==> src/rtl/fetch_prefetch_queue_pkg.sv <==
// Shared constants and helpers for the prefetching fetch front end.
// Counter width helper sizes occupancy/outstanding/drop counters.
package fetch_prefetch_queue_pkg;

    localparam int PC_INCR    = 2;
    localparam int ADDR_W_DEF = 16;
    localparam int DATA_W_DEF = 16;

    function automatic int cnt_w(input int depth);
        return $clog2(depth) + 1;
    endfunction

endpackage

==> src/rtl/fetch_prefetch_queue_if.sv <==
// Instruction memory request/response bus.
// master = fetch unit, slave = instruction memory.
interface fetch_prefetch_queue_if
    import fetch_prefetch_queue_pkg::*;
#(
    parameter int ADDR_W = ADDR_W_DEF,
    parameter int DATA_W = DATA_W_DEF
);

    logic              mem_req;
    logic [ADDR_W-1:0] mem_addr;
    logic              mem_gnt;
    logic              mem_rvalid;
    logic [DATA_W-1:0] mem_rdata;

    modport master (
        output mem_req,
        output mem_addr,
        input  mem_gnt,
        input  mem_rvalid,
        input  mem_rdata
    );

    modport slave (
        input  mem_req,
        input  mem_addr,
        output mem_gnt,
        output mem_rvalid,
        output mem_rdata
    );

endinterface

==> src/rtl/fetch_prefetch_queue_sync_fifo.sv <==
// Show-ahead synchronous FIFO with clear and entry count.
// Head word is visible on rdata whenever count is nonzero.
module sync_fifo
    import fetch_prefetch_queue_pkg::*;
#(
    parameter int WIDTH = 32,
    parameter int DEPTH = 4
) (
    input  logic                      clock,
    input  logic                      reset,
    input  logic                      clear,
    input  logic                      push,
    input  logic                      pop,
    input  logic [WIDTH-1:0]          wdata,
    output logic [WIDTH-1:0]          rdata,
    output logic [cnt_w(DEPTH)-1:0]   count
);

    localparam int CW = cnt_w(DEPTH);
    localparam int PW = $clog2(DEPTH);

    logic [WIDTH-1:0] store [DEPTH];
    logic [PW-1:0]    wr_ptr;
    logic [PW-1:0]    rd_ptr;
    logic             full;
    logic             do_push;
    logic             do_pop;

    assign full    = (count == CW'(DEPTH));
    assign do_pop  = pop && (count != '0);
    assign do_push = push && (!full || do_pop);
    assign rdata   = store[rd_ptr];

    always_ff @(posedge clock) begin
        if (do_push) begin
            store[wr_ptr] <= wdata;
        end
    end

    always_ff @(posedge clock) begin
        if (reset || clear) begin
            wr_ptr <= '0;
            rd_ptr <= '0;
            count  <= '0;
        end else begin
            if (do_push) begin
                wr_ptr <= wr_ptr + PW'(1);
            end
            if (do_pop) begin
                rd_ptr <= rd_ptr + PW'(1);
            end
            unique case ({do_push, do_pop})
                2'b10:   count <= count + CW'(1);
                2'b01:   count <= count - CW'(1);
                default: count <= count;
            endcase
        end
    end

endmodule

==> src/rtl/fetch_prefetch_queue.sv <==
// Decoupled fetch front end: credit-limited in-order prefetch into a
// small FIFO, with redirect flush and dropping of stale responses.
module fetch_prefetch_queue
    import fetch_prefetch_queue_pkg::*;
#(
    parameter int                DEPTH    = 4,
    parameter int                ADDR_W   = ADDR_W_DEF,
    parameter int                DATA_W   = DATA_W_DEF,
    parameter logic [ADDR_W-1:0] RESET_PC = '0
) (
    input  logic                    clock,
    input  logic                    reset,
    input  logic                    redirect,
    input  logic [ADDR_W-1:0]       redirect_addr,
    input  logic                    halt,
    input  logic                    if_hold,
    fetch_prefetch_queue_if.master  mem,
    output logic                    if_valid,
    output logic [DATA_W-1:0]       if_instruction,
    output logic [ADDR_W-1:0]       if_pc,
    output logic [ADDR_W-1:0]       if_pc_next,
    output logic [cnt_w(DEPTH)-1:0] occupancy
);

    localparam int                CW     = cnt_w(DEPTH);
    localparam int                EW     = DATA_W + ADDR_W;
    localparam logic [ADDR_W-1:0] INCR   = ADDR_W'(PC_INCR);
    localparam logic [CW:0]       CREDIT = (CW + 1)'(DEPTH);

    logic [ADDR_W-1:0] fetch_pc;
    logic [ADDR_W-1:0] resp_pc;
    logic [CW-1:0]     outstanding;
    logic [CW-1:0]     drop_cnt;
    logic [CW:0]       in_use;
    logic              issue;
    logic              keep;
    logic              pop;
    logic [EW-1:0]     head;

    // Entries held plus responses owed never exceed the FIFO depth.
    assign in_use   = {1'b0, occupancy} + {1'b0, outstanding};
    assign mem.mem_req  = !reset && !halt && !redirect
                       && (in_use < CREDIT);
    assign mem.mem_addr = fetch_pc;

    assign issue = mem.mem_req && mem.mem_gnt;
    assign keep  = mem.mem_rvalid && !redirect
                && (drop_cnt == '0);
    assign pop   = if_valid && !if_hold;

    // resp_pc tracks the issue address of the next kept response.
    always_ff @(posedge clock) begin
        if (reset) begin
            fetch_pc    <= RESET_PC;
            resp_pc     <= RESET_PC;
            outstanding <= '0;
            drop_cnt    <= '0;
        end else begin
            if (redirect) begin
                fetch_pc <= redirect_addr;
                resp_pc  <= redirect_addr;
                drop_cnt <= outstanding
                          - CW'(mem.mem_rvalid);
            end else begin
                if (issue) begin
                    fetch_pc <= fetch_pc + INCR;
                end
                if (keep) begin
                    resp_pc <= resp_pc + INCR;
                end
                if (mem.mem_rvalid && drop_cnt != '0) begin
                    drop_cnt <= drop_cnt - CW'(1);
                end
            end
            outstanding <= outstanding + CW'(issue)
                         - CW'(mem.mem_rvalid);
        end
    end

    sync_fifo #(
        .WIDTH (EW),
        .DEPTH (DEPTH)
    ) u_fifo (
        .clock (clock),
        .reset (reset),
        .clear (redirect),
        .push  (keep),
        .pop   (pop),
        .wdata ({mem.mem_rdata, resp_pc}),
        .rdata (head),
        .count (occupancy)
    );

    assign if_valid       = (occupancy != '0);
    assign if_instruction = if_valid ? head[EW-1:ADDR_W] : '0;
    assign if_pc          = if_valid ? head[ADDR_W-1:0] : '0;
    assign if_pc_next     = if_valid ? if_pc + INCR : '0;

endmodule

==> src/flat_wrapper.sv <==
// flat-port wrapper written by rule: the top's interface ports become plain ports
module fetch_prefetch_queue_flat import fetch_prefetch_queue_pkg::*;
#(
    parameter int                DEPTH    = 4,
    parameter int                ADDR_W   = ADDR_W_DEF,
    parameter int                DATA_W   = DATA_W_DEF,
    parameter logic [ADDR_W-1:0] RESET_PC = '0
)
  (clock, reset, redirect, redirect_addr, halt, if_hold, if_valid, if_instruction, if_pc, if_pc_next, occupancy, mem_mem_req, mem_mem_addr, mem_mem_gnt, mem_mem_rvalid, mem_mem_rdata);
  fetch_prefetch_queue_if #(.ADDR_W(ADDR_W), .DATA_W(DATA_W)) mem_i ();
  input  logic clock;
  input  logic reset;
  input  logic redirect;
  input  logic [ADDR_W-1:0] redirect_addr;
  input  logic halt;
  input  logic if_hold;
  output logic if_valid;
  output logic [DATA_W-1:0] if_instruction;
  output logic [ADDR_W-1:0] if_pc;
  output logic [ADDR_W-1:0] if_pc_next;
  output logic [cnt_w(DEPTH)-1:0] occupancy;
  output wire logic [$bits(mem_i.mem_req)-1:0] mem_mem_req;
  output wire logic [$bits(mem_i.mem_addr)-1:0] mem_mem_addr;
  input wire logic [$bits(mem_i.mem_gnt)-1:0] mem_mem_gnt;
  input wire logic [$bits(mem_i.mem_rvalid)-1:0] mem_mem_rvalid;
  input wire logic [$bits(mem_i.mem_rdata)-1:0] mem_mem_rdata;
  assign mem_mem_req = mem_i.mem_req;
  assign mem_mem_addr = mem_i.mem_addr;
  assign mem_i.mem_gnt = mem_mem_gnt;
  assign mem_i.mem_rvalid = mem_mem_rvalid;
  assign mem_i.mem_rdata = mem_mem_rdata;
  fetch_prefetch_queue #(.DEPTH(DEPTH), .ADDR_W(ADDR_W), .DATA_W(DATA_W), .RESET_PC(RESET_PC)) u_core (.clock(clock), .reset(reset), .redirect(redirect), .redirect_addr(redirect_addr), .halt(halt), .if_hold(if_hold), .mem(mem_i), .if_valid(if_valid), .if_instruction(if_instruction), .if_pc(if_pc), .if_pc_next(if_pc_next), .occupancy(occupancy));
endmodule
==> config.mk <==
export PLATFORM = asap7
export DESIGN_NAME = fetch_prefetch_queue_flat
export DESIGN_NICKNAME = d
export VERILOG_FILES = /design/src/rtl/fetch_prefetch_queue_pkg.sv /design/src/rtl/fetch_prefetch_queue_if.sv /design/src/rtl/fetch_prefetch_queue_sync_fifo.sv /design/src/rtl/fetch_prefetch_queue.sv /design/src/flat_wrapper.sv
export SDC_FILE = /design/constraint.sdc
export NUM_CORES = 1
export LEC_CHECK = 0
export ABC_AREA = 1
export BUFFER_PORTS_ARGS = -buffer_cell BUFx2_ASAP7_75t_R
export CAP_MARGIN = 10
export CORE_ASPECT_RATIO = 1.5
export CORE_MARGIN = 1.5
export CORE_UTILIZATION = 50
export CORNER = BC
export DETAILED_ROUTE_END_ITERATION = 10
export PLACE_DENSITY = 0.68
export SLEW_MARGIN = 20
export SYNTH_ARGS = -nofsm -noshare
export SYNTH_HDL_FRONTEND = slang
export SYNTH_SLANG_ARGS = --single-unit
export TNS_END_PERCENT = 100
==> constraint.sdc <==
# times in ps, capacitances in fF
create_clock -name clock -period 386 [get_ports clock]
set_clock_uncertainty 20 [all_clocks]
set_input_delay 38.6 -clock clock [delete_from_list [all_inputs] [get_ports clock]]
set_output_delay 38.6 -clock clock [all_outputs]
set_load 5 [all_outputs]
======== Word level (Yosys, flattened, before mapping) ========
Memory sizes are Yosys's and may differ from the RTL's. A register that Yosys moved wholly into a read port is not among the register bits.
Cells that the tools add are included.
word-level totals
  latch bits .............................. 0
  RAM bits ................................ 128
  word-level logic and storage cells ...... 62
  register bits ........................... 45
  bits in read-only memories .............. 0
  memories kept ........................... 1
operators by class
  bitwise logic cells ..................... 0
  order comparisons ....................... 1
  $mul .................................... 0
  multiplexer cells ....................... 14
  equality and inequality tests ........... 3
  add/subtract/negate cells ............... 12
  shift-type cells ........................ 0
  reductions and logical operators ........ 24
  divide/modulo/power cells ............... 0
memory list
  memory               words  bits a word  read ports  clocked after Yosys merged registers in  write ports  line                                  source
  u_core.u_fifo.store  4      32           1           1                                        1            fetch_prefetch_queue_sync_fifo.sv:22  logic [WIDTH-1:0] store [DEPTH];
operators by type and width
  operator               number
  $mux 16                7
  $add 16x2->16 const B  3
  $logic_and 1x1->1      10
  $reduce_bool 2->1      4
  $mux 3                 2
  $pmux 3 s2             1
  $reduce_bool 3->1      2
  $sub 3x1->3            2
  $sub 3x1->3 const B    2
  $logic_not 1->1        5
  $add 2x1->2 const B    2
  $add 3x3->4            1
  $lt 4x3->1 const B     1
  $mux 2                 2
  $add 3x1->3            1
  $add 3x1->3 const B    1
  $eq 3x3->1 const B     1
  $logic_not 3->1        1
  $eq 2x1->1 const B     1
  $eq 2x2->1 const B     1
  $logic_or 1x1->1       2
  $mux 1                 2

======== Longest topological paths before layout ========
Gate-level depths: netlist (run 1).
  depth after elaboration ................. 7
  depth in mapped cells ................... 12
  gate-level depth less buffers ........... 11

======== Hierarchy ========
A second synthesis (run 1) with hierarchy kept.
second synthesis, totals
  cells, all modules ...................... 1055
  area total of the unflattened synthesis .. 135.784 um2
modules (own cells, without submodules)
  module                times used  cells each  area an instance (um2)
  sync_fifo             1           653         90.352
  fetch_prefetch_queue  1           402         45.431

======== Worst setup path after synthesis (run 1) ========
OpenSTA, ideal clock, no wires.
  path kind ............................... register -> output
  start point ............................. register u_core.u_fifo.count[1]
  end point ............................... output if_pc_next[10]
  arrival time ............................ 214.6 ps
  required time ........................... 327.4 ps
  cell stages (with the launch flop) ...... 7
  setup slack ............................. 112.8 ps
  cells stage by stage .................... DFFHQNx1 -> NAND3x1 -> INVx3 -> AOI21x1 -> NAND2x1 -> OR4x1 -> XOR2x2
on the way
  cells in the longest elaborated chain, start to end .. 4
ends and longest elaborated chain
  item                      line                                  source
  start: declaration        fetch_prefetch_queue_sync_fifo.sv:16  output logic [cnt_w(DEPTH)-1:0] count
  start signal: assignment  fetch_prefetch_queue_sync_fifo.sv:53  2'b10: count <= count + CW'(1);
  start signal: assignment  fetch_prefetch_queue_sync_fifo.sv:54  2'b01: count <= count - CW'(1);
  start signal: assignment  fetch_prefetch_queue_sync_fifo.sv:55  default: count <= count;
  $reduce_bool 3->1         fetch_prefetch_queue.sv:94            assign if_valid = (occupancy != '0);
  $mux 16                   fetch_prefetch_queue.sv:96            assign if_pc = if_valid ? head[ADDR_W-1:0] : '0;
  net if_pc[6]              flat_wrapper.sv:19                    output logic [ADDR_W-1:0] if_pc;
  $add 16x2->16             fetch_prefetch_queue.sv:97            assign if_pc_next = if_valid ? if_pc + INCR : '0;
  $mux 16                   fetch_prefetch_queue.sv:97
  end: declaration          flat_wrapper.sv:20                    output logic [ADDR_W-1:0] if_pc_next;
The timed path passes the listed nets, and every way through them passes these cells.

==> out/summary.txt, run 1 <==
Gp weighted congestion -> 0.563
CP Depth -> 11
Clock tree buffer depth -> 2
Status -> completed
CTS tree -> built
Total number of vias -> 9330
Vias/cell -> 6.57
Starting density of the core -> 50.6%
Die area -> 381 um2
Largest net degree at the start of global routing -> 65
Filler cell count -> 1425
Wire length per cell -> 1.88 um
Share of the synthesized area in the top cell type -> 37.5%
1st-iter DRT viols -> 176
Minimum clock period -> 376 ps
Total leakage power -> 0.103 uW
Ports -> 108
Site Rows -> 74
Slowest CP cell -> DFFHQNx2
Crit path max-delay family -> simple AND/OR/NAND/NOR gates
Setup violators final -> 0
Area Overhead vs Synth -> 15.9%
Maximum vdd drop -> 3440 uV
Drt total wl -> 2670 um
Grt total ovfl -> 0
Worst Setup Path Type -> reg2out
Global Route M3 Usage -> 18.8%
Core area -> 268 um2
Number of buffers inserted during clock tree synthesis -> 17
Layer carrying the most global-route usage -> M2
Cell mode on critical path -> NOR2x1
Synth area leader -> DFFHQNx1
Worst Setup End Kind -> output pin
Placed cell area -> 143 um2
Clock latency on the worst-skew pair -> 64 ps
Clock root buffer -> BUFx4
# diodes -> 0
CTS H-Tree Depth -> 4
Cell Area, Synth -> 135 um2
Post-route antenna net violation count -> 0
R2R cell count -> 9
Layout net count -> 1300
Final worst-path cycle share -> 97.3%
Worst-Margin Slew -> 99.2 ps
Final core occ -> 58.7%
Required time of the critical path -> 327 ps
First-pass GRT wire length -> 4330 um
Clock slew at reported path FFs -> 15 ps
Fmax -> 2660 MHz
Commonest register cell after synthesis -> DFFHQNx1
Hold Vio Cnt, Final -> 0
PwrDens -> 13700 mW/mm2
CP max stage delay -> 49 ps
Maxcap violations -> 0
Cell count after synthesis -> 1084
HP Class -> in2reg
Leading post-synthesis cells by cell area -> DFFHQNx1 37%, OA21x2 12%, NAND2x1 11%, AO21x1 7.4%, NOR2x1 5.9%
Cell area after layout -> 157 um2
FF/Latch Area -> 50.8 um2
Crit path arrival time -> 317 ps
Routing usage on M4 -> 2.24%
Startpoint types -> register
Asr flop ratio synth -> 0%
M2 usage -> 19.0%
Ys Warns -> 1
Fraction of layout cells with a size suffix above 1 -> 38.5%
Crit path max fanout -> 64
Vias in the first global route -> 8850
Number of distinct library cells after synthesis -> 34
GRT Total Usage -> 8.77%
Worst Path Buf+Inv -> 3
Slew Limit Fails -> 0
IO buf count -> 107
Setup repair after global routing missed its margin -> no
Setup_tns -> 0 ps
Flops & latches, synth -> 174
Die Width -> 16.4 um
Synthesized area per cell -> 0.125 um2
Number of remaining DRC errors -> 0
Hold depth -> 6
Pre-Repair DR Iteration Count -> 3
Max transition margin -> 69.0%
Area of the multi-input gates -> 74.3 um2
Critical path cell sequence -> BUFx10 -> NAND2x1 -> AOI21x1 -> NOR2x1 -> NOR2x1 -> NAND2x1 -> NOR3x1 -> NAND3x1 -> INVx1 -> NOR2x1 -> BUFx2
Sinks on Clock Net -> 174
DIE HEIGHT -> 23.2 um
Syn_nets -> 1124
Post-synthesis sequential area ratio -> 37.5%
DPL Wire Length -> 1910 um
[cell type report]
cell class,count,share of cell area [%]
timing repair buffer,221,10.9
sequential,174,32.3
inverter,96,2.76
tap,148,2.75
clock inverter,7,0.437
multi-input combinational,750,47.4
clock buffer,25,3.47
[power by group]
group	switching, uW	internal, uW
Clock	278	411
Combinational	263	280
Sequential	73.2	837
Total	614	1530
[stage by stage]
step | worst slack [ps] | power (uW) | hold WS (ps) | std cells
floorplan | 113 | 1380 | 23.1 | 1084
detailed placement | 67.9 | 1450 | 24.0 | 1291
finish | 10.4 | 2140 | 4.36 | 1421
CTS | 0.574 | 2150 | 1.61 | 1420
global route | 0.0255 | 2200 | 2.18 | 1421
global placement | 67.9 | 1450 | 24.1 | 1291
[layer usage]
metal	routed length (um)	up-vias
M7	0	-
M6	0	0
M5	62	0
M4	181	54
M3	1370	329
M2	1050	5060
M1	-	3887
[worst paths after layout]
kind | start | to | slack [ps]
worst max register to register | u_core.drop_cnt[1]$_SDFFE_PP0P_ | u_core.u_fifo.store[2][21]$_DFFE_PP_ | 79
worst min register to register | u_core.u_fifo.store[3][15]$_DFFE_PP_ | u_core.u_fifo.store[3][15]$_DFFE_PP_ | 25
worst max-delay path | register | if_pc_next[13] | 10
worst min-delay path | redirect_addr[9] | u_core.mem.mem_addr[9]$_SDFFE_PP0P_ | 4
[logic make-up after synthesis]
family	synth area share [%]
xor gates and xnor gates	2.01
adders and majority gates	0.151
AOI/OAI and AO/OA	28.7
DFF	37.5
and+or+nand+nor	23.9
buffers and inverters	7.75
[Yosys cell counts, drive strengths merged (2+ instances only)]
cell type and n:
OA21 154, XOR2 16, INV 96, NOR3 3, OAI22 2, NOR2 94
OR4 6, OR2 2, OR3 4, BUF 64, AOI21 67, AND2 41
AO21 114, AND4 2, AND3 16, NAND2 174, OAI21 40, DFFHQN 174
NAND3 10
[cell usage in the layout, fill, tap and decap left out, types with 6 or more instances in the layout]
cell / Yosys / final
NAND2x1: 168 / 168
AOI21x1: 67 / 67
OA21x2: 154 / 154
NAND2x2: 6 / 6
XOR2x2: 16 / 16
BUFx6f: 12 / 8
INVx1: 91 / 90
NOR2x1: 91 / 90
OR4x1: 6 / 6
BUFx10: 0 / 18
BUFx2: 32 / 205
AO21x1: 114 / 114
AND2x2: 41 / 41
DFFHQNx1: 174 / 173
BUFx3: 17 / 6
OAI21x1: 40 / 40
NAND3x1: 10 / 10
AND3x1: 15 / 15
[worst reg2reg max path, stage delays in order (launching register included)]
cell,delay [ps]
DFFHQNx1,47
AND3x2,22
NAND2x2,17
NOR2x2,25
NAND2x2,27
NOR2x2,20
NAND2x2,40
BUFx6f,33
OA21x2,34
BUFx2,13
[state kept, by name (all words and copies together) (netlist names), named ones only]
signal and count:
u_core.drop_cnt 3, u_core.mem.mem_addr 15, u_core.outstanding 3, u_core.resp_pc 16
u_core.u_fifo.count 3, u_core.u_fifo.rd_ptr 2, u_core.u_fifo.store 128, u_core.u_fifo.wr_ptr 2
[timing repair]
action                     4_1_cts  5_1_grt
resized for setup                1        8
hold endpoints to repair       104        0
pin swaps                        0        2
setup buffers                    0        1
setup endpoints to repair        2        6
hold buffers                    97        0
(Power assumes the default switching activity.)
==> run 2, diff against run 1 <==
--- a/config.mk
+++ b/config.mk
@@ -6,7 +6,7 @@
 export NUM_CORES = 1
 export LEC_CHECK = 0
 export ABC_AREA = 1
-export BUFFER_PORTS_ARGS = -buffer_cell BUFx2_ASAP7_75t_R
+export BUFFER_PORTS_ARGS = -buffer_cell BUFx4_ASAP7_75t_R
 export CAP_MARGIN = 10
 export CORE_ASPECT_RATIO = 1.5
 export CORE_MARGIN = 1.5
==> constraint.sdc (replaced) <==
# times in ps, capacitances in fF
create_clock -name clock -period 420 [get_ports clock]
set_clock_uncertainty 20 [all_clocks]
set_input_delay 42 -clock clock [delete_from_list [all_inputs] [get_ports clock]]
set_output_delay 42 -clock clock [all_outputs]
set_load 5 [all_outputs]
==> run 2 against run 1 <==
First-iteration DRC count fell by 22%. Global-route usage fell by 0.20 points. Largest power group unchanged. Sequential power fell by 8.1%. Cell count fell by 2.7%.
==> out/summary.txt, run 2 (synthesis results as in run 1) <==
Status -> completed
Final worst-path cycle share -> 95.5%
Vias in the first global route -> 8560
Max reg flops -> 128
Setup violators final -> 0
Clock root buffer -> BUFx4
DIE HEIGHT -> 23.2 um
Fmax -> 2490 MHz
Worst-Margin Slew -> 141 ps
Worst Path Buf+Inv -> 2
Placed cell area -> 146 um2
Required time of the critical path -> 358 ps
Slew Limit Fails -> 0
First-pass GRT wire length -> 4220 um
Pre-Repair DR Iteration Count -> 3
Crit path arrival time -> 339 ps
CTS tree -> built
Area Overhead vs Synth -> 15.6%
Largest net degree at the start of global routing -> 65
Total number of vias -> 9124
Starting density of the core -> 50.6%
Crit path max-delay family -> simple AND/OR/NAND/NOR gates
Startpoint types -> register
Drt total wl -> 2630 um
Setup_tns -> 0 ps
CP max stage delay -> 53 ps
Fraction of layout cells with a size suffix above 1 -> 36.5%
Maxcap violations -> 0
Critical path cell sequence -> NAND3x1 -> INVx3 -> AOI21x1 -> NAND2x1 -> OR4x1 -> XOR2x2 -> BUFx4
Max transition margin -> 56.0%
Filler cell count -> 1445
Total leakage power -> 0.102 uW
IO buf count -> 107
Site Rows -> 74
Cell area after layout -> 157 um2
Commonest non-fill, non-tap cell in the layout -> DFFHQNx1
Hold Vio Cnt, Final -> 0
Minimum clock period -> 401 ps
PwrDens -> 12300 mW/mm2
Ports -> 108
Clock slew at reported path FFs -> 15 ps
1st-iter DRT viols -> 137
Wire length per cell -> 1.90 um
Worst Setup Path Type -> reg2out
Commonest non-fill, non-tap cells in the layout -> 173 x DFFHQNx1, 168 x NAND2x1, 154 x OA21x2, 114 x AO21x1, 108 x BUFx4
DPL Wire Length -> 1870 um
HP Class -> in2reg
Post-CTS Repair Setup Buffers -> 0
Maximum vdd drop -> 3970 uV
Crit path max fanout -> 28
Number of buffers inserted during clock tree synthesis -> 17
Core area -> 268 um2
Slowest CP cell -> DFFHQNx1
Clock tree buffer depth -> 2
Grt total ovfl -> 0
Vias/cell -> 6.60
Number of remaining DRC errors -> 0
Final core occ -> 58.5%
Gp weighted congestion -> 0.546
Die area -> 381 um2
CTS H-Tree Depth -> 4
Worst Setup End Kind -> output pin
Die Width -> 16.4 um
Setup repair after global routing missed its margin -> no
Layout net count -> 1261
Post-route antenna net violation count -> 0
# diodes -> 0
GRT Total Usage -> 8.56%
Clock latency on the worst-skew pair -> 64 ps
Sinks on Clock Net -> 174
Reg with most FFs -> u_core.u_fifo.store
[run 2: changes by cell type in the layout (fill, tap and decap cells not counted), moves of 2 or more]
| cell | change |
|---|---|
| CKINVDCx5p33 | +3 |
| BUFx3 | +2 |
| BUFx10 | -2 |
| BUFx4 | +107 |
| BUFx6f | -4 |
| BUFx2 | -142 |
| BUFx24 | -2 |
[run 2: power breakdown]
group | leakage, uW | total (uW) | switching, uW | internal, uW
Sequential | 0.0247 | 836 | 67.0 | 769
Combinational | 0.0723 | 504 | 237 | 266
Clock | 0.00509 | 581 | 266 | 314
[run 2: final timing paths]
| kind | from | end | slack [ps] | cells past startpoint |
|---|---|---|---|---|
| max | u_core.u_fifo.count[0]$_SDFFE_PP0P_ | if_pc_next[10] | 19 | 7 |
| min | redirect_addr[7] | u_core.mem.mem_addr[7]$_SDFFE_PP0P_ | 4 | 5 |
| max reg2reg | u_core.drop_cnt[1]$_SDFFE_PP0P_ | u_core.u_fifo.store[1][17]$_DFFE_PP_ | 119 | 8 |
| min reg2reg | u_core.u_fifo.store[3][17]$_DFFE_PP_ | u_core.u_fifo.store[3][17]$_DFFE_PP_ | 24 | 2 |
[run 2: through the flow]
stage          std cells  worst slack, ps  total power (uW)  hold slack (ps)
2_1_floorplan       1084              143              1270             23.1
3_3_place_gp        1287             93.1              1350             24.1
3_5_place_dp        1287             90.1              1350             24.0
4_1_cts             1376             19.0              1930          0.00717
5_1_grt             1382             1.92              1970            0.591
6_report            1382             18.8              1920             3.81
[run 2: layer usage]
layer	global-route usage (%)	wire (um)	share of wire (%)	vias to the layer above
M4	2.36	162	6.2	52
M2	18.6	1050	40	4973
M6	0	0	0	0
M7	0	0	0	-
M5	1.95	54	2.1	0
M1	-	-	-	3809
M3	18.5	1370	52	290
[run 2: timing repair]
| item | in CTS | in global routing |
|---|---|---|
| resized for setup | 0 | 0 |
| endpoints found under the hold margin | 92 | 6 |
| hold buffers | 57 | 6 |
[run 2: layout make-up]
class	instances	area, um2	share of cell area, %
inverters	96	4.30	2.75
clock inverters	11	1.74	1.11
repair buffers	182	16.8	10.7
multi-input cells	750	74.3	47.4
clock buffers	21	4.39	2.80
flip-flops and latches	174	50.8	32.4
well taps	148	4.32	2.76
[run 2: worst register-to-register path, stage delays in order (launching register included)]
cell and delay (ps):
DFFHQNx1 48, AND3x2 26, NAND2x2 15, NOR2x2 24
NAND2x2 19, OR3x2 57, BUFx6f 37, NAND2x1 30
OA21x2 17
==> run 3, diff against run 2 <==
--- a/config.mk
+++ b/config.mk
@@ -13,7 +13,7 @@
 export CORE_UTILIZATION = 50
 export CORNER = BC
 export DETAILED_ROUTE_END_ITERATION = 10
-export PLACE_DENSITY = 0.68
+export PLACE_DENSITY = 0.71
 export SLEW_MARGIN = 20
 export SYNTH_ARGS = -nofsm -noshare
 export SYNTH_HDL_FRONTEND = slang
==> run 3 against run 2 <==
Count of clock-buffer cells in the layout increased by 2. Critical endpoint is now if_pc_next[13]. Critical path type unchanged. Critical path depth grew 4. Hold slack lost 0.73 ps. Setup slack improved by 3.9 ps. Total power decreased by 0.85%. Fmax grew 0.99%. Register-to-register slack got worse by 23 ps. Largest power group unchanged. Via count increased by 0.68%. Global-route usage decreased by 0.16 points. Wire length fell by 0.68%. Highest routed layer unchanged.
==> out/summary.txt, run 3 (synthesis results as in run 1) <==
Clock tree buffer depth -> 2
Clock latency on the worst-skew pair -> 63 ps
Core area -> 268 um2
Filler cell count -> 1398
IO buf count -> 107
CTS H-Tree Depth -> 4
Hold Slack -> 3.08 ps
Commonest non-fill, non-tap cells in the layout -> 173 x DFFHQNx1, 168 x NAND2x1, 154 x OA21x2, 114 x AO21x1, 108 x BUFx4
R2r setup slk -> 96 ps
Post-Place Worst Slack -> 74.4 ps
Setup_tns -> 0 ps
Total leakage power -> 0.102 uW
First-pass GRT wire length -> 4200 um
Power Internal -> 1350 uW
Status -> completed
PnR worst setup slack -> 22.8 ps
Die area -> 381 um2
Max transition margin -> 56.2%
Grt total ovfl -> 0
Number of remaining DRC errors -> 0
Gp weighted congestion -> 0.556
Vias/cell -> 6.68
Site Rows -> 74
Slew Limit Fails -> 0
R2r endpoint -> u_core.u_fifo.store[1][0]$_DFFE_PP_
PwrDens -> 12200 mW/mm2
Setup repair after global routing missed its margin -> no
Fraction of layout cells with a size suffix above 1 -> 36.1%
Vias in the first global route -> 8447
HP Class -> in2reg
Fmax -> 2520 MHz
Starting density of the core -> 50.6%
Max reg flops -> 128
R2R cell count -> 8
Startpoint types -> register
Post-route antenna net violation count -> 0
Die Width -> 16.4 um
Endpoint of the worst hold path -> u_core.mem.mem_addr[11]$_SDFFE_PP0P_
CTS tree -> built
Number of buffers inserted during clock tree synthesis -> 17
Hold depth -> 5
Ports -> 108
Flop pwr share -> 43.9%
Crit path max fanout -> 64
# diodes -> 0
Clock root buffer -> BUFx4
RR Startpoint -> u_core.drop_cnt[1]$_SDFFE_PP0P_
Area Overhead vs Synth -> 14.8%
Hold Vio Cnt, Final -> 0
1st-iter DRT viols -> 114
Worst Setup End Kind -> output pin
Psw -> 557 uW
Clock slew at reported path FFs -> 14 ps
Commonest non-fill, non-tap cell in the layout -> DFFHQNx1
Maximum vdd drop -> 3810 uV
Required time of the critical path -> 358 ps
DPL Wire Length -> 1840 um
Non-filler instance count after layout -> 1375
Layout net count -> 1254
Crit path arrival time -> 335 ps
Hold Crit Start -> redirect_addr[11]
DIE HEIGHT -> 23.2 um
Final worst-path cycle share -> 94.6%
GRT Total Usage -> 8.40%
Post-CTS Repair Setup Buffers -> 0
Maxcap violations -> 0
Total number of vias -> 9186
Pre-Repair DR Iteration Count -> 3
Sinks on Clock Net -> 174
Setup violators final -> 0
Worst Setup Path Type -> reg2out
Placed insts -> 1289
Largest net degree at the start of global routing -> 65
Wire length per cell -> 1.90 um
Switching Fraction -> 29.3%
Drt total wl -> 2610 um
Worst-Margin Slew -> 140 ps
Reg with most FFs -> u_core.u_fifo.store
Combinational Power Share -> 26.5%
Final total power -> 1900 uW
Clock network power share -> 29.6%
Minimum clock period -> 397 ps
[run 3: cell count changes in the layout (fill, tap and decap cells not counted), sizes merged]
cell / before / now
CKINVDC: 3 / 1
BUF: 203 / 198
[run 3: power groups by stage]
stage / combinational (uW) / clock, uW / sequential, uW
finish: 504 / 564 / 836
global route: 527 / 589 / 840
CTS: 507 / 569 / 836
detailed placement: 494 / 0 / 857
global placement: 492 / 0 / 857
floorplan: 416 / 0 / 850
[run 3: worst max-delay path by stage]
stage | endpoint | slack, ps | from | depth (start not counted)
6_report | if_pc_next[13] | 23 | register | 11
5_1_grt | if_pc_next[13] | 6 | register | 11
4_1_cts | if_pc_next[11] | 5 | register | 10
3_5_place_dp | if_pc_next[11] | 74 | register | 10
3_3_place_gp | if_pc_next[11] | 76 | register | 10
2_1_floorplan | if_pc_next[10] | 143 | u_core.u_fifo.count[1]$_SDFFE_PP0P_ | 6
[run 3: routing by layer]
layer / track usage, % / routed length, um / vias up
M1: - / - / 3795
M6: 0 / 0 / 0
M7: 0 / 0 / -
M4: 2.29 / 202 / 45
M3: 17.1 / 1310 / 344
M2: 19.7 / 1060 / 5002
M5: 1.73 / 42 / 0
[run 3: repair_timing]
action	in CTS	in global routing
resized for setup	0	2
hold buffers	53	1
endpoints found under the setup margin	0	4
endpoints found under the hold margin	92	1
[run 3: area by class of cell]
class                           count  area (um2)  area share (%)
Clock buffer                       23        4.49            2.89
Timing Repair Buffer              175        16.3            10.5
Sequential cell                   174        50.8            32.6
Tap cell                          148        4.32            2.77
Multi-Input combinational cell    750        74.3            47.8
Clock inverter                      9        1.06           0.684
Inverter                           96        4.30            2.77
[run 3: stage by stage]
stage	cell area, um2	utilization, %
6_report	156	58.1
3_3_place_gp	146	54.6
2_1_floorplan	135	-
4_1_cts	155	58.1
5_1_grt	156	58.1
3_5_place_dp	146	54.6
[run 3: worst max-delay path: stages (launching register included)]
cell and delay (ps):
DFFHQNx2 45, BUFx4f 44, NAND2x1 30, AOI21x1 12, NOR2x1 14, NOR2x1 14, NAND2x1 18, NOR3x1 17
NAND3x1 19, INVx1 9, NOR2x1 8, BUFx4 21
